This run uses the IHP SG13G2 PDK with a modified .lib file. The gates' delay, capacitance and power values were changed, so the results differ from those of the original IHP SG13G2. The other PDK files (.lef, .gds, wire RC) are unchanged.

==> config.mk <==
export PLATFORM = ihp-sg13g2
export DESIGN_NAME = fps_counter_flat
export DESIGN_NICKNAME = d
export VERILOG_FILES = /design/src/rtl/fps_pkg.sv /design/src/rtl/fps_counter_if.sv /design/src/rtl/fps_counter_bin2bcd_seq.sv /design/src/rtl/fps_counter.sv /design/src/flat_wrapper.sv
export SDC_FILE = /design/constraint.sdc
export NUM_CORES = 1
export LEC_CHECK = 0
export BUFFER_PORTS_ARGS = -buffer_cell sg13g2_buf_4
export CAP_MARGIN = 20
export CORE_MARGIN = 22
export CORE_UTILIZATION = 54
export CTS_BUF_LIST = sg13g2_buf_4 sg13g2_buf_8
export CTS_CLUSTER_SIZE = 5
export DETAILED_ROUTE_END_ITERATION = 16
export GPL_ROUTABILITY_DRIVEN = 0
export LIB_FILES = /design/modified/sg13g2_stdcell_typ_1p20V_25C.lib
export PLACE_DENSITY_LB_ADDON = 0.2
export SETUP_SLACK_MARGIN = 0.15
export SLEW_MARGIN = 20
export SYNTH_ARGS = -nofsm -noshare
export SYNTH_HDL_FRONTEND = slang
export SYNTH_HIERARCHICAL = 1
export SYNTH_SLANG_ARGS = --single-unit
==> constraint.sdc <==
create_clock -name CLK16MHz -period 1.2 [get_ports CLK16MHz]
set_input_delay 0.18 -clock CLK16MHz [delete_from_list [all_inputs] [get_ports CLK16MHz]]
set_output_delay 0.18 -clock CLK16MHz [all_outputs]
set_load 0.005 [all_outputs]
==> src/rtl/fps_pkg.sv <==
// Shared constants and types for the frame-rate counter and other timebase users.
package fps_pkg;

    // BCD layout of the debug display value
    localparam int BCD_DIGIT_W = 4;
    localparam int BCD_DIGITS  = 3;
    localparam int BCD_W       = BCD_DIGIT_W * BCD_DIGITS;

    // Board clock cycles in one second, calibrated against the 16 MHz oscillator
    localparam int CLOCKS_PER_SEC_DEFAULT = 15998100;

    // Binary-to-BCD converter states
    typedef enum logic [1:0] {
        IDLE  = 2'd0,
        SHIFT = 2'd1,
        DONE  = 2'd2
    } conv_state_t;

    // Double-dabble correction: add 3 to every BCD digit that is 5 or more
    function automatic logic [BCD_W-1:0] bcd_adjust(input logic [BCD_W-1:0] bcd);
        logic [BCD_W-1:0] r;
        r = bcd;
        for (int d = 0; d < BCD_DIGITS; d++) begin
            if (r[d*BCD_DIGIT_W +: BCD_DIGIT_W] >= 4'd5) begin
                r[d*BCD_DIGIT_W +: BCD_DIGIT_W] = r[d*BCD_DIGIT_W +: BCD_DIGIT_W] + 4'd3;
            end
        end
        return r;
    endfunction

endpackage

==> src/rtl/fps_counter_if.sv <==
// Signal bundle between the frame-rate counter and the capture / display side.
//
// Handshake: BCD_VALID is a one-cycle strobe with no back-pressure (there is no
// ready). FPS_BCD is valid in the strobe cycle and stays stable until the next
// strobe. SEC_TICK is likewise a one-cycle strobe. CONV_STATE is a debug view
// of the converter FSM.
interface fps_counter_if #(
    parameter int COUNT_W = 8
);
    import fps_pkg::*;

    logic               VSYNC_IN;
    logic               SEC_TICK;
    logic               LED_OUT;
    logic [COUNT_W-1:0] FPS_COUNT;
    logic [BCD_W-1:0]   FPS_BCD;
    logic               BCD_VALID;
    logic               OVERFLOW;
    conv_state_t        CONV_STATE;

    modport master (
        input  VSYNC_IN,
        output SEC_TICK, LED_OUT, FPS_COUNT, FPS_BCD, BCD_VALID, OVERFLOW, CONV_STATE
    );

    modport slave (
        output VSYNC_IN,
        input  SEC_TICK, LED_OUT, FPS_COUNT, FPS_BCD, BCD_VALID, OVERFLOW, CONV_STATE
    );

endinterface

==> src/rtl/fps_counter_bin2bcd_seq.sv <==
// Sequential double-dabble converter: one binary bit per cycle, three BCD digits out.
module bin2bcd_seq
    import fps_pkg::*;
#(
    parameter int COUNT_W = 8
) (
    input  logic               CLK16MHz,
    input  logic               RESET,
    input  logic               start,
    input  logic [COUNT_W-1:0] value,
    output logic [BCD_W-1:0]   bcd,
    output logic               valid,
    output conv_state_t        state
);

    localparam int SH_W  = BCD_W + COUNT_W;
    localparam int CNT_W = $clog2(COUNT_W + 1);
    localparam logic [CNT_W-1:0] LAST_BIT = CNT_W'(COUNT_W - 1);

    conv_state_t       state_q, state_d;
    logic [SH_W-1:0]   sh_q, sh_adj;
    logic [CNT_W-1:0]  bit_q;
    logic [BCD_W-1:0]  bcd_q;
    logic              valid_q;
    logic              load, shift, done;

    // State register
    always_ff @(posedge CLK16MHz or posedge RESET) begin
        if (RESET) state_q <= IDLE;
        else       state_q <= state_d;
    end

    // Next-state logic: the last shift is the one taken while bit_q == COUNT_W-1
    always_comb begin
        state_d = state_q;
        case (state_q)
            IDLE:    if (start) state_d = SHIFT;
            SHIFT:   if (bit_q == LAST_BIT) state_d = DONE;
            DONE:    state_d = IDLE;
            default: state_d = IDLE;
        endcase
    end

    // Output/control decode from the current state
    always_comb begin
        load  = (state_q == IDLE) && start;
        shift = (state_q == SHIFT);
        done  = (state_q == DONE);
    end

    // Correct the BCD digits before each shift
    always_comb begin
        sh_adj = {bcd_adjust(sh_q[SH_W-1 -: BCD_W]), sh_q[COUNT_W-1:0]};
    end

    // Shift register, bit counter and held result
    always_ff @(posedge CLK16MHz or posedge RESET) begin
        if (RESET) begin
            sh_q    <= '0;
            bit_q   <= '0;
            bcd_q   <= '0;
            valid_q <= 1'b0;
        end else begin
            valid_q <= done;
            if (load) begin
                sh_q  <= {{BCD_W{1'b0}}, value};
                bit_q <= '0;
            end else if (shift) begin
                sh_q  <= sh_adj << 1;
                bit_q <= bit_q + 1'b1;
            end
            if (done) bcd_q <= sh_q[SH_W-1 -: BCD_W];
        end
    end

    assign bcd   = bcd_q;
    assign valid = valid_q;
    assign state = state_q;

endmodule

==> src/rtl/fps_counter.sv <==
// Frame-rate meter: counts VSYNC rising edges per one-second window and
// presents the result in binary and BCD.
module fps_counter
    import fps_pkg::*;
#(
    parameter int CLOCKS_PER_SEC = CLOCKS_PER_SEC_DEFAULT,
    parameter int COUNT_W        = 8
) (
    input  logic          CLK16MHz,
    input  logic          RESET,
    fps_counter_if.master bus
);

    localparam int WIN_W = (CLOCKS_PER_SEC > 1) ? $clog2(CLOCKS_PER_SEC) : 1;
    localparam logic [WIN_W-1:0]   WIN_LAST = WIN_W'(CLOCKS_PER_SEC - 1);
    localparam logic [COUNT_W-1:0] CNT_MAX  = '1;

    logic               vsync_s1, vsync_s2, vsync_d, frame_pulse;
    logic [WIN_W-1:0]   win_cnt;
    logic               sec_tick;
    logic [COUNT_W-1:0] frame_cnt, frame_sum;
    logic [COUNT_W-1:0] fps_q;
    logic               ovf_q, led_q;

    // Two-stage synchroniser and registered rising-edge detector (3-cycle lag)
    always_ff @(posedge CLK16MHz or posedge RESET) begin
        if (RESET) begin
            vsync_s1    <= 1'b0;
            vsync_s2    <= 1'b0;
            vsync_d     <= 1'b0;
            frame_pulse <= 1'b0;
        end else begin
            vsync_s1    <= bus.VSYNC_IN;
            vsync_s2    <= vsync_s1;
            vsync_d     <= vsync_s2;
            frame_pulse <= vsync_s2 & ~vsync_d;
        end
    end

    // Window timebase: counts 0..CLOCKS_PER_SEC-1 and wraps
    always_ff @(posedge CLK16MHz or posedge RESET) begin
        if (RESET)         win_cnt <= '0;
        else if (sec_tick) win_cnt <= '0;
        else               win_cnt <= win_cnt + 1'b1;
    end

    assign sec_tick = (win_cnt == WIN_LAST);

    // Running count including this cycle's pulse, saturating at all-ones
    always_comb begin
        frame_sum = frame_cnt;
        if (frame_pulse && (frame_cnt != CNT_MAX)) frame_sum = frame_cnt + 1'b1;
    end

    // Frame counter and end-of-window latch; a pulse on the tick cycle closes with the old window
    always_ff @(posedge CLK16MHz or posedge RESET) begin
        if (RESET) begin
            frame_cnt <= '0;
            fps_q     <= '0;
            ovf_q     <= 1'b0;
            led_q     <= 1'b0;
        end else if (sec_tick) begin
            frame_cnt <= '0;
            fps_q     <= frame_sum;
            ovf_q     <= (frame_sum == CNT_MAX);
            led_q     <= ~led_q;
        end else begin
            frame_cnt <= frame_sum;
        end
    end

    bin2bcd_seq #(
        .COUNT_W (COUNT_W)
    ) u_bin2bcd (
        .CLK16MHz (CLK16MHz),
        .RESET    (RESET),
        .start    (sec_tick),
        .value    (frame_sum),
        .bcd      (bus.FPS_BCD),
        .valid    (bus.BCD_VALID),
        .state    (bus.CONV_STATE)
    );

    assign bus.SEC_TICK  = sec_tick;
    assign bus.LED_OUT   = led_q;
    assign bus.FPS_COUNT = fps_q;
    assign bus.OVERFLOW  = ovf_q;

endmodule

==> src/flat_wrapper.sv <==
// flat-port wrapper written by rule: the top's interface ports become plain ports
module fps_counter_flat import fps_pkg::*;
#(
    parameter int CLOCKS_PER_SEC = CLOCKS_PER_SEC_DEFAULT,
    parameter int COUNT_W        = 8
)
  (CLK16MHz, RESET, bus_VSYNC_IN, bus_SEC_TICK, bus_LED_OUT, bus_FPS_COUNT, bus_FPS_BCD, bus_BCD_VALID, bus_OVERFLOW, bus_CONV_STATE);
  fps_counter_if #(.COUNT_W(COUNT_W)) bus_i ();
  input  logic CLK16MHz;
  input  logic RESET;
  input wire logic [$bits(bus_i.VSYNC_IN)-1:0] bus_VSYNC_IN;
  output wire logic [$bits(bus_i.SEC_TICK)-1:0] bus_SEC_TICK;
  output wire logic [$bits(bus_i.LED_OUT)-1:0] bus_LED_OUT;
  output wire logic [$bits(bus_i.FPS_COUNT)-1:0] bus_FPS_COUNT;
  output wire logic [$bits(bus_i.FPS_BCD)-1:0] bus_FPS_BCD;
  output wire logic [$bits(bus_i.BCD_VALID)-1:0] bus_BCD_VALID;
  output wire logic [$bits(bus_i.OVERFLOW)-1:0] bus_OVERFLOW;
  output wire logic [$bits(bus_i.CONV_STATE)-1:0] bus_CONV_STATE;
  assign bus_i.VSYNC_IN = bus_VSYNC_IN;
  assign bus_SEC_TICK = bus_i.SEC_TICK;
  assign bus_LED_OUT = bus_i.LED_OUT;
  assign bus_FPS_COUNT = bus_i.FPS_COUNT;
  assign bus_FPS_BCD = bus_i.FPS_BCD;
  assign bus_BCD_VALID = bus_i.BCD_VALID;
  assign bus_OVERFLOW = bus_i.OVERFLOW;
  assign bus_CONV_STATE = bus_i.CONV_STATE;
  fps_counter #(.CLOCKS_PER_SEC(CLOCKS_PER_SEC), .COUNT_W(COUNT_W)) u_core (.CLK16MHz(CLK16MHz), .RESET(RESET), .bus(bus_i));
endmodule
==> ihp-sg13g2_excerpts/config.mk <==
# From ihp-sg13g2/config.mk (excerpt)
# The design's config.mk overrides what is set with ?=.
export DONT_USE_CELLS += \
sg13g2_lgcp_1 \
sg13g2_sighold \
sg13g2_slgcp_1 \
sg13g2_dfrbp_2
export CORE_MARGIN ?= 17.5
export PLACE_DENSITY ?= 0.65
export MIN_ROUTING_LAYER    ?= Metal2
export MAX_ROUTING_LAYER    ?= Metal5
==> ihp-sg13g2_excerpts/tech.lef <==
# From ihp-sg13g2/lef/sg13g2_tech.lef (excerpt)
LAYER Metal2
  TYPE ROUTING ;
  DIRECTION VERTICAL ;
  PITCH 0.48 ;
  WIDTH 0.20 ;
END Metal2
LAYER Metal3
  TYPE ROUTING ;
  DIRECTION HORIZONTAL ;
  PITCH 0.42 ;
  WIDTH 0.20 ;
END Metal3
LAYER Metal4
  TYPE ROUTING ;
  DIRECTION VERTICAL ;
  PITCH 0.48 ;
  WIDTH 0.20 ;
END Metal4
LAYER Metal5
  TYPE ROUTING ;
  DIRECTION HORIZONTAL ;
  PITCH 0.42 ;
  WIDTH 0.20 ;
END Metal5
# From ihp-sg13g2/lef/sg13g2_stdcell.lef (excerpt)
SITE CoreSite
  CLASS CORE ;
  SIZE 0.48 BY 3.78 ;
END CoreSite
==> ihp-sg13g2_excerpts/setRC.tcl <==
# From ihp-sg13g2/setRC.tcl (excerpt)
# kohm/um and pF/um, for estimates until the routed wires are extracted.
set_layer_rc -layer Metal2 -resistance 2.53519E-03 -capacitance 1.69121E-04
set_layer_rc -layer Metal3 -resistance 1.54329E-03 -capacitance 1.82832E-04
set_layer_rc -layer Metal4 -resistance 6.31424E-04 -capacitance 1.66454E-04
set_layer_rc -layer Metal5 -resistance 6.84051E-04 -capacitance 8.57431E-05
set_wire_rc -signal -resistance 2.07259E-03 -capacitance 1.73072E-04
set_wire_rc -clock -resistance 2.48603E-03 -capacitance 1.44812E-04
==> ihp-sg13g2_excerpts/modified/cells.lib <==
/* Modified .lib (not the original IHP SG13G2 values) */
/* An excerpt, not the whole library; the values are the modified ones that the flow read. It holds,
   for a selection of cell families, the type with the most instances after synthesis of the first
   run. It also covers part of the worst setup path after layout of the first run. Some of that
   path's arcs have their delay table, with only the index points near the path's slews and loads.
   Further tables are examples, with their first few index points only. Everything else is left out.
   */
/* /design/modified/sg13g2_stdcell_typ_1p20V_25C.lib (modified) */
library (sg13g2_stdcell_typ_1p20V_25C) {
  delay_model : table_lookup;
  capacitive_load_unit (1,pf);
  leakage_power_unit : "1pW";
  time_unit : "1ns";
  voltage_unit : "1V";
  nom_voltage : 1.2;
  power_lut_template (POWER_7x7ds1) {
    variable_1 : input_transition_time;
    variable_2 : total_output_net_capacitance;
  }
  lu_table_template (TIMING_DELAY_7x7ds1) {
    variable_1 : input_net_transition;
    variable_2 : total_output_net_capacitance;
  }
  power_lut_template (passive_POWER_7x1ds1) {
    variable_1 : input_transition_time;
  }
  cell (sg13g2_a21oi_1) {
    area : 9.072;
    cell_leakage_power : 152.254;
    pin (Y) {
      direction : "output";
      function : "!((A1*A2)+B1)";
      timing () {
        related_pin : "A1";
        timing_sense : negative_unate;
        timing_type : combinational;
        cell_rise (TIMING_DELAY_7x7ds1) {
          index_1 ("0.0186, 0.0966");
          index_2 ("0.001, 0.0234, 0.039");
          values ( \
            "0.0361209, 0.137601, 0.206927", \
            "0.0559388, 0.162595, 0.232247" \
          );
        }
      }
    }
    pin (A1) {
      direction : "input";
      capacitance : 0.00286322;
    }
    pin (A2) {
      direction : "input";
      capacitance : 0.00289702;
    }
    pin (B1) {
      direction : "input";
      capacitance : 0.00273438;
    }
  }
  cell (sg13g2_and2_1) {
    area : 9.072;
    cell_leakage_power : 89.4465;
    pin (X) {
      direction : "output";
      function : "(A*B)";
      timing () {
        related_pin : "A";
        timing_sense : positive_unate;
        timing_type : combinational;
        cell_rise (TIMING_DELAY_7x7ds1) {
          index_1 ("0.0186, 0.0966");
          index_2 ("0.001, 0.0234");
          values ( \
            "0.0444193, 0.0905049", \
            "0.0659864, 0.112724" \
          );
        }
      }
    }
    pin (A) {
      direction : "input";
      capacitance : 0.00274596;
    }
    pin (B) {
      direction : "input";
      capacitance : 0.00273901;
    }
  }
  cell (sg13g2_buf_2) {
    area : 9.072;
    pin (X) {
      direction : "output";
      function : "A";
      timing () {
        related_pin : "A";
        timing_sense : positive_unate;
        timing_type : combinational;
        cell_rise (TIMING_DELAY_7x7ds1) {
          index_1 ("0.0186, 0.0966");
          index_2 ("0.001, 0.0468");
          values ( \
            "0.044294, 0.0996996", \
            "0.0738716, 0.130131" \
          );
        }
      }
    }
    pin (A) {
      direction : "input";
      capacitance : 0.00235733;
    }
  }
  cell (sg13g2_buf_8) {
    area : 23.5872;
    cell_leakage_power : 574.933;
    pin (X) {
      direction : "output";
      function : "A";
      timing () {
        related_pin : "A";
        timing_sense : positive_unate;
        timing_type : combinational;
        cell_rise (TIMING_DELAY_7x7ds1) {
          index_1 ("0.0186, 0.0966, 0.174");
          index_2 ("0.001, 0.1872, 0.312");
          values ( \
            "0.0441376, 0.101682, 0.136337", \
            "0.074006, 0.132479, 0.167016", \
            "0.093438, 0.153462, 0.187925" \
          );
        }
      }
    }
    pin (A) {
      direction : "input";
      capacitance : 0.0077092;
    }
  }
  cell (sg13g2_dfrbpq_1) {
    area : 48.9888;
    cell_leakage_power : 484.99;
    pin (Q) {
      direction : "output";
      function : "IQ";
    }
    pin (CLK) {
      direction : "input";
      capacitance : 0.00288047;
      internal_power () {
        rise_power (passive_POWER_7x1ds1) {
          index_1 ("0.0186, 0.0966");
          values ( \
            "0.0149132, 0.0143917" \
          );
        }
      }
    }
    pin (D) {
      direction : "input";
      capacitance : 0.0014764;
    }
    pin (RESET_B) {
      direction : "input";
      capacitance : 0.00529013;
    }
    ff (IQ,IQN) {
      clear : "RESET_B'";
      clocked_on : "CLK";
      next_state : "D";
    }
  }
  cell (sg13g2_dfrbpq_2) {
    area : 50.8032;
    pin (Q) {
      direction : "output";
      function : "IQ";
      timing () {
        related_pin : "CLK";
        timing_sense : non_unate;
        timing_type : rising_edge;
        cell_rise (TIMING_DELAY_7x7ds1) {
          index_1 ("0.0186, 0.0966");
          index_2 ("0.001, 0.0468");
          values ( \
            "0.140682, 0.200966", \
            "0.172224, 0.232499" \
          );
        }
      }
    }
    pin (CLK) {
      direction : "input";
      capacitance : 0.00289022;
    }
    pin (D) {
      direction : "input";
      capacitance : 0.00148021;
    }
    pin (RESET_B) {
      direction : "input";
      capacitance : 0.00533595;
    }
    ff (IQ,IQN) {
      clear : "RESET_B'";
      clocked_on : "CLK";
      next_state : "D";
    }
  }
  cell (sg13g2_inv_1) {
    area : 5.4432;
    cell_leakage_power : 84.4243;
    pin (Y) {
      direction : "output";
      function : "!(A)";
    }
    pin (A) {
      direction : "input";
      capacitance : 0.00346961;
    }
  }
  cell (sg13g2_inv_4) {
    area : 10.8864;
    pin (Y) {
      direction : "output";
      function : "!(A)";
      timing () {
        related_pin : "A";
        timing_sense : negative_unate;
        timing_type : combinational;
        cell_fall (TIMING_DELAY_7x7ds1) {
          index_1 ("0.0186, 0.0966");
          index_2 ("0.001, 0.0936");
          values ( \
            "0.0169152, 0.0749989", \
            "0.0332595, 0.122384" \
          );
        }
      }
    }
    pin (A) {
      direction : "input";
      capacitance : 0.0135775;
    }
  }
  cell (sg13g2_mux2_1) {
    area : 18.144;
    cell_leakage_power : 325.167;
    pin (X) {
      direction : "output";
      function : "(!S*A0)+(S*A1)";
      timing () {
        related_pin : "A0";
        timing_sense : positive_unate;
        timing_type : combinational;
        cell_rise (TIMING_DELAY_7x7ds1) {
          index_1 ("0.0186, 0.0966, 0.174");
          index_2 ("0.001, 0.0234");
          values ( \
            "0.0513233, 0.0972002", \
            "0.0743939, 0.120487", \
            "0.0900933, 0.136767" \
          );
        }
      }
    }
    pin (A0) {
      direction : "input";
      capacitance : 0.00336447;
    }
    pin (A1) {
      direction : "input";
      capacitance : 0.00349038;
    }
    pin (S) {
      direction : "input";
      capacitance : 0.00611088;
    }
  }
  cell (sg13g2_nand2_1) {
    area : 7.2576;
    cell_leakage_power : 91.8075;
    pin (Y) {
      direction : "output";
      function : "!(A*B)";
      timing () {
        related_pin : "A";
        timing_sense : negative_unate;
        timing_type : combinational;
        cell_rise (TIMING_DELAY_7x7ds1) {
          index_1 ("0.0186, 0.0966");
          index_2 ("0.001, 0.0234, 0.039");
          values ( \
            "0.0156754, 0.0599336, 0.0897662", \
            "0.0301569, 0.089364, 0.120261" \
          );
        }
      }
      internal_power () {
        related_pin : "B";
        rise_power (POWER_7x7ds1) {
          index_1 ("0.0186, 0.0966");
          index_2 ("0.001, 0.0234, 0.039");
          values ( \
            "0.0031074, 0.00334243, 0.00330312", \
            "0.00286439, 0.00312558, 0.00313386" \
          );
        }
      }
    }
    pin (A) {
      direction : "input";
      capacitance : 0.0031168;
    }
    pin (B) {
      direction : "input";
      capacitance : 0.00321637;
    }
  }
  cell (sg13g2_nor2_1) {
    area : 7.2576;
    cell_leakage_power : 79.6066;
    pin (Y) {
      direction : "output";
      function : "!(A+B)";
    }
    pin (A) {
      direction : "input";
      capacitance : 0.00279743;
    }
    pin (B) {
      direction : "input";
      capacitance : 0.00268554;
    }
  }
  cell (sg13g2_nor4_2) {
    area : 21.7728;
    pin (Y) {
      direction : "output";
      function : "!(A+B+C+D)";
      timing () {
        related_pin : "A";
        timing_sense : negative_unate;
        timing_type : combinational;
        cell_rise (TIMING_DELAY_7x7ds1) {
          index_1 ("0.0186, 0.0966");
          index_2 ("0.001, 0.0468");
          values ( \
            "0.0689465, 0.239391", \
            "0.0847292, 0.255514" \
          );
        }
      }
    }
    pin (A) {
      direction : "input";
      capacitance : 0.00529817;
    }
    pin (B) {
      direction : "input";
      capacitance : 0.00525979;
    }
    pin (C) {
      direction : "input";
      capacitance : 0.0052183;
    }
    pin (D) {
      direction : "input";
      capacitance : 0.00509125;
    }
  }
  cell (sg13g2_o21ai_1) {
    area : 9.072;
    cell_leakage_power : 103.845;
    pin (Y) {
      direction : "output";
      function : "!((A1+A2)*B1)";
      timing () {
        related_pin : "A1";
        timing_sense : negative_unate;
        timing_type : combinational;
        cell_rise (TIMING_DELAY_7x7ds1) {
          index_1 ("0.0186, 0.0966, 0.174");
          index_2 ("0.001, 0.0234, 0.039");
          values ( \
            "0.0447838, 0.14983, 0.221759", \
            "0.0638834, 0.171541, 0.24366", \
            "0.0763023, 0.190123, 0.262505" \
          );
        }
      }
      internal_power () {
        related_pin : "B1";
        rise_power (POWER_7x7ds1) {
          index_1 ("0.0186, 0.0966");
          index_2 ("0.001, 0.0234, 0.039");
          values ( \
            "0.00260647, 0.00339688, 0.00338515", \
            "0.00237043, 0.00303362, 0.0030936" \
          );
        }
      }
    }
    pin (A1) {
      direction : "input";
      capacitance : 0.00367499;
    }
    pin (A2) {
      direction : "input";
      capacitance : 0.00364125;
    }
    pin (B1) {
      direction : "input";
      capacitance : 0.0034985;
    }
  }
  cell (sg13g2_or2_1) {
    area : 9.072;
    cell_leakage_power : 126.385;
    pin (X) {
      direction : "output";
      function : "(A+B)";
    }
    pin (A) {
      direction : "input";
      capacitance : 0.0033575;
    }
    pin (B) {
      direction : "input";
      capacitance : 0.00312408;
    }
  }
  cell (sg13g2_or4_1) {
    area : 14.5152;
    pin (X) {
      direction : "output";
      function : "(A+B+C+D)";
      timing () {
        related_pin : "B";
        timing_sense : positive_unate;
        timing_type : combinational;
        cell_fall (TIMING_DELAY_7x7ds1) {
          index_1 ("0.0186, 0.0966");
          index_2 ("0.001, 0.0234");
          values ( \
            "0.14506, 0.214606", \
            "0.166281, 0.235953" \
          );
        }
      }
    }
    pin (A) {
      direction : "input";
      capacitance : 0.00351948;
    }
    pin (B) {
      direction : "input";
      capacitance : 0.00339612;
    }
    pin (C) {
      direction : "input";
      capacitance : 0.00335157;
    }
    pin (D) {
      direction : "input";
      capacitance : 0.00323991;
    }
  }
  cell (sg13g2_xnor2_1) {
    area : 14.5152;
    cell_leakage_power : 245.406;
    pin (Y) {
      direction : "output";
      function : "!(A^B)";
      timing () {
        related_pin : "A";
        timing_sense : non_unate;
        timing_type : combinational;
        cell_rise (TIMING_DELAY_7x7ds1) {
          index_1 ("0.0186, 0.0966");
          index_2 ("0.001, 0.0234");
          values ( \
            "0.0380773, 0.13049", \
            "0.0573565, 0.153008" \
          );
        }
      }
    }
    pin (A) {
      direction : "input";
      capacitance : 0.00584666;
    }
    pin (B) {
      direction : "input";
      capacitance : 0.00529184;
    }
  }
}
(results with the modified .lib)
-- Use of the excerpt's cells after synthesis of the first run
- cells by type (library cell ; number ; area of all instances (µm²)):
    dfrbpq_1 ; 85 ; 4164.0
    o21ai_1 ; 42 ; 381.0
    nand2_1 ; 39 ; 283.0
    nor2_1 ; 29 ; 210.5
    inv_1 ; 19 ; 103.4
    a21oi_1 ; 15 ; 136.1
    mux2_1 ; 14 ; 254.0
    xnor2_1 ; 13 ; 188.7
    and2_1 ; 5 ; 45.4
    buf_8 ; 4 ; 94.3
    buf_2 ; 3 ; 27.2
    or2_1 ; 2 ; 18.1
    nor4_2 ; 1 ; 21.8
    or4_1 ; 1 ; 14.5
    types not in the excerpt (18) ; 91 ; 1064.7
    total ; 363 ; 7006.9

-- Worst setup path after layout of the first run, arc by arc
Loads are pin plus wire capacitance. Wire resistance can move a delay away from a plain table lookup.
- path type: reg-to-output
- clock arrival at the launching flip-flop: 0.2453 ns
- arc by arc (library cell ; timing arc ; transitions ; input wire delay (ns) ; slew at the input (ns) ; fanout ; output load (pF) ; cell delay (ns) ; output arrival (ns)):
    dfrbpq_2 ; CLK->Q ; rise->rise ; 0.0000 ; 0.0246 ; 2 ; 0.0208 ; 0.1690 ; 0.4143
    inv_4 ; A->Y ; rise->fall ; 0.0004 ; 0.0456 ; 2 ; 0.0087 ; 0.0283 ; 0.4429
    or4_1 ; B->X ; fall->fall ; 0.0001 ; 0.0179 ; 1 ; 0.0058 ; 0.1598 ; 0.6027
    nor4_2 ; A->Y ; fall->rise ; 0.0000 ; 0.0395 ; 1 ; 0.0058 ; 0.0912 ; 0.6940
    buf_2 ; A->X ; rise->rise ; 0.0001 ; 0.0719 ; 2 ; 0.0125 ; 0.0785 ; 0.7725
    buf_8 ; A->X ; rise->rise ; 0.0001 ; 0.0299 ; 2 ; 0.0183 ; 0.0538 ; 0.8264
    buf_8 ; A->X ; rise->rise ; 0.0003 ; 0.0180 ; 1 ; 0.0071 ; 0.0458 ; 0.8725
- data arrival time: 0.8726 ns
- data required time: 1.0200 ns
- slack: 0.1474 ns

(results with the modified .lib)
==> results.md, run 1 <==
- Across the run, the number of max-cap violations was 0.
- The number of rows created at floorplan is 29.
- The Metal4 wire length is 372 um.
- The core region is 0.0125 mm^2.
- The highest-delay cell along the critical path is sg13g2_dfrbpq_2.
- The post-synthesis sequential area ratio is 0.594.
- Tap insertion was completed with 0 tapcells.
- The minimum period implied by the final worst setup slack is 1.05 ns.
- Of the total synthesized cell area, the portion taken by XOR and XNOR cells is 0.0476.
- The placed wire-length estimate after detailed placement is 7.67 mm.
- The largest single stage delay on the critical path is 0.17 ns.
- Dividing the detail-routed wire length by the instance count gives 24.7 um.
- After routing, the total negative slack on setup checks comes to 0 ns.
- The ratio of total power to cell area is 954 mW/mm^2.
- After the last flow step, the layout net total stands at 451.
- CTS built an H-tree with a depth of 4.
- The beginning of the worst register-to-register path is u_core/win_cnt[4].
- The area of all placed cells without fillers is 0.00826 mm^2.
- The signal on the critical path passes through inv_4 > or4_1 > nor4_2 > buf_2 > buf_8 > buf_8.
- Among cell families on the critical path, the largest total delay comes from simple AND/OR/NAND/NOR gates.
- The flow ran to the end, but the final reports show violations.
- The number of clock sinks is 85.
- The number of design-rule violations left by the first detailed-router iteration is 221.
- Together, buffers and inverters on the worst path number 4.
- The die covers 0.0249 mm^2.
- The number of unique standard cell types used by synthesis is 32.
- The transition time at the pin with the least slew margin is 0.255 ns.
- For the worst setup path, the data required time is 1.02 ns.
- In this design, the critical path's most frequently occurring cell is sg13g2_buf_8.
- In this run the critical register-to-register path is captured at u_core/u_bin2bcd/sh_q[7].
- The worst reg2reg path depth is 10.
- Setup repair after global routing could not meet its margin everywhere.
- The most critical setup path has its startpoint at u_core/win_cnt[4].
- A synthesized cell averages 19.3 um^2.
- The number of nets produced by synthesis is 366.
- The routed design has 11.3 mm of wire.
- In this run the top signal layer used is Metal4.
- The clock-pin slew on the worst setup and hold paths is 0.03 ns.
- The mapped netlist covers 0.00701 mm^2.
- The number of antenna diodes in the final layout is 0.
- For this run, the total global-route usage over all layers was measured as 0.0658.
- The worst setup path is captured at a primary output.
- 29 I/O pins were placed.
- The path type of the worst min-delay path is input pin to asynchronous set/reset pin.
- The critical path crosses 6 cells after its start point.
- The count of pins over their slew limit is 0.
- The largest family of logic cells by synthesized area is simple AND/OR/NAND/NOR gates.
- The critical path data arrival time is 0.87 ns.
- The critical path ends at bus_SEC_TICK.
- The number of CTS-inserted buffers is 17.
- The routed layout has 2939 vias.
- The fraction of the mapped netlist area in compound gates was 0.0968.
- After synthesis, the share of cell area in mux cells is 0.0363.
- The most instantiated flip-flop cell in the synthesis netlist is sg13g2_dfrbpq_1.
- The fill cell instance count of the final layout is 582.
- The maximum fanout count along the critical path is 2.
- The via count normalized by instance count is 6.43.
- The count of endpoints failing setup in the final report is 0.
- The wire length the detailed router placed on Metal2 is 6.07 mm.
- The width of the die is 158 um.
- The simple-gate portion of the synthesized area is 0.180.
- Input and output buffers added on the ports amount to 28.
- Counting flops and latches in the post-synthesis netlist gives 85.
- Of the cells placed in the final design, the portion with a size suffix greater than 1 is 0.204.
- The library cell used as clock root buffer is sg13g2_buf_4.
- For this configuration, the core starts out at a cell density of 0.562.
- The critical path startpoint category is a flip-flop.
- The maximum buffer depth of the clock tree is 2.
- The final worst-path cycle share is 0.877.
- The later pin in the worst-skew pair is clocked with a latency of 0.25 ns.
- Counting every instance in the synthesized netlist gives 363.
- In the routed design, unresolved DRC markers number 0.
- The number of hold violations in the final report is 0.
- The post-detailed-route count of antenna-violating nets is 0.
- The sequential cells in the finished layout cover a total of 0.00419 mm^2.
- The first-pass iteration count of the detailed router is 4.
- The setup path with the least slack is of type flip-flop to primary output.
- TritonCTS built the clock tree.
- The initial antenna violation count is 0.
- The placed cell area is 0.00746 mm^2.
- In this run the vertical extent of the chip is 158 um.
- The max-fanout violation count is 1.
- The maximum vdd ir drop is 9.92 mV.
- The number of warning messages in the yosys log is 5.
- The amount of wire on Metal3 after detailed routing is 4.82 mm.
- The largest net degree at the start of global routing is 17.
- After global routing the overflow that remains totals 0.
- The area of the multi-input gates is 0.00258 mm^2.
- The register-to-register path setup slack is 0.21 ns.
- In the layout the commonest cells are sg13g2_dfrbpq_1 (73), sg13g2_o21ai_1 (42), sg13g2_buf_4 (41), sg13g2_nand2_1 (38), sg13g2_buf_1 (38).
- The checks that failed: fanout limit.
- From synthesis to final layout, the design area changed by 17.8%.
- The number of global-route vias before repair was 2959.
- The analysis attributes to cell leakage a power of 323 nW.
- The maximum clock skew at final layout is 0.00345 ns.
- The library cell used most frequently in the layout, excluding fill and tap cells, is sg13g2_dfrbpq_1.
- The global-route wire length before repair is 18.4 mm.
- The worst pin sits at a relative slew slack of 0.898.
- The fmax is 950 MHz.
-- registers in the layout (all words and copies together) (netlist names) --
| name | count |
|---|---|
| u_core/bus.OVERFLOW | 1 |
| u_core/u_bin2bcd/bit_q | 4 |
| u_core/u_bin2bcd/sh_q | 20 |
| u_core/vsync_s2 | 1 |
| u_core/frame_pulse | 1 |
| u_core/vsync_s1 | 1 |
| u_core/u_bin2bcd/valid | 1 |
| u_core/u_bin2bcd/bcd | 12 |
| u_core/win_cnt | 24 |
| u_core/bus.FPS_COUNT | 8 |
| u_core/frame_cnt | 8 |
| u_core/bus.LED_OUT | 1 |
| u_core/vsync_d | 1 |
| u_core/u_bin2bcd/state | 2 |
-- synthesized netlist by cell type (4+ instances only) --
| cell type | n | area (um^2) |
|---|---|---|
| sg13g2_nor2_1 | 29 | 210 |
| sg13g2_xor2_1 | 10 | 145 |
| sg13g2_nand4_1 | 12 | 131 |
| sg13g2_a21o_1 | 5 | 63.5 |
| sg13g2_buf_8 | 4 | 94.3 |
| sg13g2_a21oi_1 | 15 | 136 |
| sg13g2_nand2_1 | 39 | 283 |
| sg13g2_nand3_1 | 18 | 163 |
| sg13g2_inv_1 | 19 | 103 |
| sg13g2_dfrbpq_1 | 85 | 4160 |
| sg13g2_and2_1 | 5 | 45.4 |
| sg13g2_xnor2_1 | 13 | 189 |
| sg13g2_nor4_1 | 11 | 120 |
| sg13g2_a22oi_1 | 9 | 97.6 |
| sg13g2_mux2_1 | 14 | 254 |
| sg13g2_and4_1 | 4 | 58.1 |
| sg13g2_o21ai_1 | 42 | 381 |
-- cell families (layout without fill, tap and decap cells) --
kind of cell | Yosys count | in the layout
buffers and inverters | 30 | 124
flip-flops | 85 | 85
AO/OA/AOI/OAI | 71 | 71
XOR/XNOR | 23 | 23
multiplexers | 14 | 14
AND/OR/NAND/NOR | 140 | 140
-- layer usage --
metal   vias up  GRT usage
Metal5        -          0
Metal4        0   0.000376
Metal3       90      0.101
Metal2     1329      0.171
Metal1     1520          -
-- report_power, final --
part / internal (mW) / total [mW] / switching [mW]
registers: 5.34 / 5.41 / 0.0692
clock network: 1.46 / 2.21 / 0.747
logic: 0.107 / 0.267 / 0.160
total: 6.90 / 7.88 / 0.977
-- worst register-to-register path, delay by kind of cell (launching register included) --
family,cells,stage delay (ns)
AOI/OAI and AO/OA,2,0.11
DFF,1,0.17
buffers and inverters,5,0.34
and+or+nand+nor,3,0.28
-- timing repair --
action,in CTS,in global routing
resized for setup,22,4
setup buffers,9,7
hold buffers,1,0
endpoints found under the hold margin,1,0
setup endpoints to repair,22,29
pin swaps,4,5
-- layout make-up --
cell class	count	share of cell area
clock buffer	28	0.0668
inverter	19	0.0138
multi-input combinational	248	0.313
sequential	85	0.507
timing repair buffer	77	0.0998
-- worst min-delay path by stage --
| stage | start | endpoint | slack (ns) | cells after the start |
|---|---|---|---|---|
| detailed placement | u_core/vsync_s1 | u_core/vsync_s2 | 0.16 | 0 |
| global route | RESET | u_core/u_bin2bcd/bcd[7] | 0.13 | 2 |
| global placement | u_core/vsync_s1 | u_core/vsync_s2 | 0.15 | 0 |
| floorplan | u_core/vsync_s1 | u_core/vsync_s2 | 0.15 | 0 |
| finish | RESET | u_core/u_bin2bcd/bcd[7] | 0.15 | 2 |
| CTS | RESET | u_core/u_bin2bcd/bcd[7] | 0.14 | 2 |
-- through the flow --
| stage | std cells | total power [mW] | util | worst slack [ns] | hold slack [ns] |
|---|---|---|---|---|---|
| 2_1_floorplan | 363 | 5.61 | - | 0.189 | 0.154 |
| 3_3_place_gp | 412 | 5.69 | 0.599 | 0.166 | 0.154 |
| 3_5_place_dp | 412 | 5.70 | 0.599 | 0.0946 | 0.155 |
| 4_1_cts | 450 | 7.91 | 0.656 | 0.137 | 0.145 |
| 5_1_grt | 457 | 8.06 | 0.662 | 0.0818 | 0.132 |
| 6_report | 457 | 7.88 | 0.662 | 0.147 | 0.148 |
(Power assumes the default switching activity.)
==> inputs of run 2 (changes only) <==
BUFFER_PORTS_ARGS = -buffer_cell sg13g2_buf_2   (was -buffer_cell sg13g2_buf_4)
(results with the modified .lib)
==> results.md, run 2 (synthesis results as in run 1) <==
- The ratio of total power to cell area came to 974 mW/mm^2 (+2.0%).
- The utilization of the core after routing is 0.648 (-0.0141).
- The via count normalized by instance count was 6.36 (-1.1%).
- The register name with the most flops is u_core/win_cnt.
- The detailed-route via count is 2876 (-2.1%).
- The total global routing overflow is 0 (unchanged).
- The largest net degree at the start of global routing is 17 (unchanged).
- The wire length the detailed router placed on Metal2 is 6.07 mm (about the same).
- The number of max-capacitance violations reported is 0 (unchanged).
- The sequential cell area is 0.00419 mm^2 (about the same).
- The setup TNS was 0 ns (unchanged).
- The fraction of layout instances using a drive strength above 1 is 0.208 (+0.00446).
- The global-route wire length before repair is 17.5 mm (-4.9%).
- The minimum period implied by the final worst setup slack came to 1.08 ns (+0.0259 ns).
- The width of the die is 158 um (unchanged).
- The checks that failed: fanout limit.
- The maximum fanout count along the critical path was 5 (+3).
- The final net count was 446 (-1.1%).
- In this run the critical register-to-register path is launched from u_core/win_cnt[13].
- The initial antenna violation count is 0 (unchanged).
- The number of cells on the worst hold path is 0.
- The number of rows created at floorplan was 29 (unchanged).
- The area of the multi-input gates is 0.00258 mm^2 (unchanged).
- The antenna diode instance count was 0 (unchanged).
- The clock-pin slew on the worst setup and hold paths was 0.02 ns (about the same).
- The start-to-end type of the worst setup path is flip-flop to primary output.
- The placed wire-length estimate after detailed placement is 7.76 mm (+1.1%).
- The amount of wire on Metal3 after detailed routing is 4.69 mm (-2.7%).
- The fmax is 927 MHz (-2.4%).
- The count of non-filler cells in the finished layout is 452 (-1.1%).
- The min-delay analysis places its worst path in the category flip-flop to flip-flop.
- The tree is rooted in a sg13g2_buf_4.
- The count of pins over their slew limit is 0 (unchanged).
- TritonCTS built the clock tree.
- The capturing element type of the critical path is a primary output.
- The post-detailed-route wirelength per cell is 24.3 um (-1.2%).
- The number of CTS-inserted buffers is 17 (unchanged).
- The starting density of the core came to 0.562 (unchanged).
- The number of global-route vias before repair is 2875 (-2.8%).
- The critical path startpoint category is a flip-flop.
- The maximum buffer depth of the clock tree is 2 (unchanged).
- The maximum vdd ir drop is 12.3 mV (+24%).
- The critical path data arrival time is 0.90 ns (+0.03 ns).
- The total detailed-routing wirelength is 11.0 mm (-2.3%).
- The maximum clock skew at final layout came to 0.00435 ns (+0.000893 ns).
- The transition time at the pin with the least slew margin is 0.270 ns (+0.0143 ns).
- The commonest non-fill, non-tap cell in the layout is sg13g2_dfrbpq_1.
- The remaining design rule violation count is 0 (unchanged).
- The number of hold violations in the final report is 0 (unchanged).
- The worst-skew pair later-pin latency was 0.25 ns (about the same).
- The reported leakage power is 331 nW (+2.5%).
- The H-tree depth came to 4 (unchanged).
- Setup repair after global routing could not meet its margin everywhere.
- The count of endpoints failing setup in the final report is 0 (unchanged).
- The fill cell instance count of the final layout was 591 (+1.5%).
- The register-to-register path setup slack is 0.17 ns (-0.04 ns).
- The post-detailed-route count of antenna-violating nets is 0 (unchanged).
- The first-pass iteration count of the detailed router is 4 (unchanged).
- The final hold slack came to 0.162 ns (+0.0141 ns).
- The number of flip-flops under the largest register name is 24 (unchanged).
- The area of the core came to 0.0125 mm^2 (unchanged).
- The number of tap cells inserted is 0 (unchanged).
- The number of design-rule violations left by the first detailed-router iteration is 199 (-10%).
- The number of clock sinks is 85 (unchanged).
- The Metal4 wire length is 240 um (-35%).
- The start point of the worst min-delay path is u_core/vsync_s1.
- The area growth from synthesis to layout is 15.3%.
- The relative slew slack is 0.892 (-0.00572).
- The final worst-path cycle share is 0.899 (+0.0216).
- The worst hold path terminates at u_core/vsync_s2.
- The count of port buffers added during placement is 28 (unchanged).
- The data required time at the worst endpoint was 1.02 ns (about the same).
- The area of the die was 0.0249 mm^2 (unchanged).
- The worst register-to-register path ends at u_core/u_bin2bcd/sh_q[11].
- The I/O pin count is 29 (unchanged).
- The worst reg2reg path depth came to 10 (unchanged).
- The height of the die came to 158 um (unchanged).
- The run finished, with violations left.
- The global router's overall resource usage is 0.0622 (-0.00359).
- The max-fanout violation count is 1 (unchanged).
- In the layout the commonest cells are sg13g2_dfrbpq_1 (71), sg13g2_o21ai_1 (42), sg13g2_nand2_1 (38), sg13g2_buf_1 (34), sg13g2_buf_2 (33).
- The cell count after placement is 410 (-0.49%).
[run 2: cell types whose count changed in the layout (fill, tap and decap cells not counted), moves of 2 or more]
cell / previous run / this run
sg13g2_buf_1: 38 / 34
sg13g2_buf_2: 7 / 33
sg13g2_buf_4: 41 / 13
sg13g2_dfrbpq_1: 73 / 71
sg13g2_dfrbpq_2: 12 / 14
[run 2: worst max-delay path: stages, from the launching register on]
cell and delay [ns]:
sg13g2_dfrbpq_1 0.19, sg13g2_nor4_2 0.11, sg13g2_nand3_1 0.08, sg13g2_nor4_2 0.10, sg13g2_buf_2 0.08, sg13g2_buf_8 0.06
sg13g2_buf_8 0.05
[run 2: how the worst max path moves through the flow]
| stage | startpoint | to | slack (ns) | cells after the start |
|---|---|---|---|---|
| after detailed placement | u_core/win_cnt[0] | u_core/u_bin2bcd/sh_q[6] | 0.11 | 10 |
| after global routing | u_core/win_cnt[1] | bus_SEC_TICK | 0.07 | 7 |
| after CTS | u_core/win_cnt[23] | bus_SEC_TICK | 0.13 | 6 |
| after global placement | u_core/win_cnt[0] | u_core/u_bin2bcd/sh_q[11] | 0.19 | 9 |
| final | u_core/win_cnt[13] | bus_SEC_TICK | 0.12 | 6 |
| after floorplan | u_core/win_cnt[0] | u_core/u_bin2bcd/bit_q[1] | 0.19 | 10 |
[run 2: final cells by class]
type / instances / share of cell area
flip-flops and latches: 85 / 0.519
repair buffers: 72 / 0.0802
inverters: 19 / 0.0137
clock buffers: 28 / 0.0683
multi-input cells: 248 / 0.319
[run 2: power breakdown]
part / internal (mW) / switching [mW]
logic: 0.106 / 0.156
registers: 5.34 / 0.0718
clock network: 1.46 / 0.738
total: 6.90 / 0.966
[run 2: stage by stage]
step           setup slack [ns]  power, mW  area, um^2
6_report                  0.122       7.87        8080
3_5_place_dp              0.107       5.70        7290
5_1_grt                  0.0706       8.04        8080
2_1_floorplan             0.189       5.61        7010
3_3_place_gp              0.192       5.70        7290
4_1_cts                   0.126       7.90        8020
[run 2: timing repair]
action                                  in CTS  in global routing
hold buffers                                 1                  0
gates resized for setup                     23                  9
endpoints found under the setup margin      18                 29
pin swaps                                    4                  4
endpoints found under the hold margin        1                  0
setup buffers                               10                  3
[run 2: per-layer routing]
| metal | track usage | part of all wire | vias up |
|---|---|---|---|
| Metal1 | - | - | 1501 |
| Metal3 | 0.0956 | 0.43 | 59 |
| Metal2 | 0.161 | 0.55 | 1316 |
| Metal5 | 0 | 0 | - |
| Metal4 | 0 | 0.022 | 0 |
==> inputs of run 3 (changes only) <==
CORE_UTILIZATION = 40   (was 54)
SETUP_SLACK_MARGIN = 0.1   (was 0.15)
(results with the modified .lib)
==> results.md, run 3 (synthesis results as in run 1) <==
- The area of the multi-input gates is 0.00257 mm^2 (-0.56%).
- The worst reg2reg path depth is 8 (-2).
- The commonest non-fill, non-tap cell in the layout is sg13g2_dfrbpq_1.
- The number of design-rule violations left by the first detailed-router iteration was 90 (-55%).
- The first-pass iteration count of the detailed router came to 4 (unchanged).
- The library cell used as clock root buffer is sg13g2_buf_4.
- Relative to the synthesized area, the layout overhead comes to 14.1%.
- The maximum clock skew at final layout is 0.00697 ns (+0.00263 ns).
- The number of tap cells inserted is 0 (unchanged).
- The minimum period implied by the final worst setup slack is 1.04 ns (-0.0366 ns).
- The width of the die came to 176 um (+12%).
- The max-fanout violation count is 1 (unchanged).
- The sequential cell area is 0.00417 mm^2 (-0.35%).
- The run finished, with violations left.
- The path type of the worst min-delay path is flip-flop to flip-flop.
- The global routing stage identified its most utilized layer as Metal2.
- The clock tree from TritonCTS is done.
- The remaining design rule violation count came to 0 (unchanged).
- The utilization of the core after routing is 0.471 (-0.177).
- The Metal4 usage is 0 (unchanged).
- The largest net degree at the start of global routing is 17 (unchanged).
- Ranked by flip-flop count, first place goes to u_core/win_cnt.
- The transition time at the pin with the least slew margin came to 0.269 ns (-0.000331 ns).
- The area of the die came to 0.0311 mm^2 (+25%).
- The area of the core is 0.0170 mm^2 (+36%).
- The number of cells on the worst hold path is 0 (unchanged).
- The detailed-route via count came to 2871 (-0.17%).
- The final worst-path setup slack is 0.158 ns (+0.0366 ns).
- The final hold slack is 0.161 ns (-0.00116 ns).
- The ratio of total power to cell area was 983 mW/mm^2 (+0.89%).
- The count of pins over their slew limit was 0 (unchanged).
- In the layout the commonest cells are sg13g2_dfrbpq_1 (79), sg13g2_o21ai_1 (42), sg13g2_nand2_1 (38), sg13g2_buf_2 (34), sg13g2_buf_1 (34).
- The total detailed-routing wirelength is 10.9 mm (-1.0%).
- The data required time at the worst endpoint was 1.02 ns (about the same).
- The initial antenna violation count was 0 (unchanged).
- The number of flip-flops under the largest register name came to 24 (unchanged).
- The worst setup timing slack at the placement stage was 0.0618 ns (-0.0456 ns).
- Setup repair after global routing left no endpoint under its margin.
- The count of port buffers added during placement is 28 (unchanged).
- The I/O pin count is 29 (unchanged).
- The placed wire-length estimate after detailed placement came to 7.87 mm (+1.5%).
- The final worst-path cycle share is 0.868 (-0.0305).
- The fmax came to 960 MHz (+3.5%).
- The worst-skew pair later-pin latency is 0.25 ns (about the same).
- The via count normalized by instance count was 6.38 (+0.27%).
- The count of endpoints failing setup in the final report came to 0 (unchanged).
- The critical path is of the flip-flop to primary output type.
- The number of max-capacitance violations reported was 0 (unchanged).
- The number of CTS-inserted buffers is 17 (unchanged).
- The critical path data arrival time is 0.86 ns (-0.04 ns).
- The fraction of layout instances using a drive strength above 1 came to 0.180 (-0.0280).
- The number of global-route vias before repair came to 2895 (+0.70%).
- The antenna diode instance count was 0 (unchanged).
- The number of clock sinks came to 85 (unchanged).
- The Metal2 usage in global routing was 0.128 (-0.0329).
- STA classifies the critical path endpoint as a primary output.
- The reported leakage power is 616 nW (+86%).
- The maximum buffer depth of the clock tree was 2 (unchanged).
- The post-detailed-route wirelength per cell came to 24.2 um (-0.56%).
- The post-detailed-route count of antenna-violating nets is 0 (unchanged).
- The maximum vdd ir drop came to 11.9 mV (-2.8%).
- The starting density of the core is 0.413 (-0.149).
- The H-tree depth is 4 (unchanged).
- The final net count was 444 (-0.45%).
- The global-route Metal3 utilization came to 0.0764 (-0.0191).
- The global router's overall resource usage is 0.0496 (-0.0126).
- The global-route wire length before repair is 17.9 mm (+2.5%).
- The fill cell instance count of the final layout is 998 (+69%).
- The relative slew slack was 0.893 (about the same).
- The number of hold violations in the final report is 0 (unchanged).
- The maximum fanout count along the critical path is 4 (-1).
- The critical path startpoint category is a flip-flop.
- The clock-pin slew on the worst setup and hold paths is 0.03 ns (about the same).
- The total global routing overflow was 0 (unchanged).
- The height of the die was 176 um (+12%).
- The number of rows created at floorplan was 34 (+17%).
- The final reports fail on fanout limit.
- The setup TNS was 0 ns (unchanged).
## run 3: changes by cell type in the layout (fill, tap and decap cells not counted), sizes merged
cell  delta
buf      -2
## run 3: worst paths after layout
| path | from | to | slack [ns] |
|---|---|---|---|
| worst max-delay path | u_core/win_cnt[4] | bus_SEC_TICK | 0.16 |
| worst min-delay path | u_core/vsync_s1 | u_core/vsync_s2 | 0.16 |
| worst max register to register | u_core/win_cnt[4] | u_core/u_bin2bcd/sh_q[0] | 0.19 |
| worst min register to register | u_core/vsync_s1 | u_core/vsync_s2 | 0.16 |
| max in group asynchronous | RESET | u_core/u_bin2bcd/bcd[4] | 0.69 |
| min in group asynchronous | RESET | u_core/vsync_s1 | 0.19 |
## run 3: stage by stage
stage | instance area (um^2) | instances | power, mW
after floorplan | 7010 | 363 | 5.61
after global placement | 7300 | 413 | 5.70
after detailed placement | 7300 | 413 | 5.70
after CTS | 7930 | 445 | 7.92
after global routing | 8000 | 450 | 8.06
final | 8000 | 450 | 7.86
## run 3: area by class of cell
class / count / area share
clock buffers: 28 / 0.0690
inverters: 19 / 0.0136
multi-input cells: 248 / 0.321
flip-flops and latches: 85 / 0.522
repair buffers: 70 / 0.0744
## run 3: critical path, cell delays in order (launching register included)
cell             delay [ns]
sg13g2_dfrbpq_2        0.17
sg13g2_inv_2           0.04
sg13g2_or4_1           0.17
sg13g2_nor4_2          0.11
sg13g2_buf_8           0.08
sg13g2_buf_2           0.05
## run 3: repair_timing
| action | 4_1_cts | 5_1_grt |
|---|---|---|
| hold endpoints to repair | 1 | 0 |
| pin swaps | 1 | 2 |
| endpoints found under the setup margin | 15 | 13 |
| hold buffers | 1 | 0 |
| setup buffers | 3 | 5 |
| gates resized for setup | 8 | 6 |
## run 3: where the power goes
group	internal [mW]	switching, mW
clock network	1.46	0.735
logic	0.104	0.156
registers	5.34	0.0667
total	6.90	0.958
## run 3: metal layers
layer   up-vias  wire length, um
Metal2     1317             5950
Metal4        0              214
Metal3       50             4730
Metal1     1504                -
Metal5        -                0
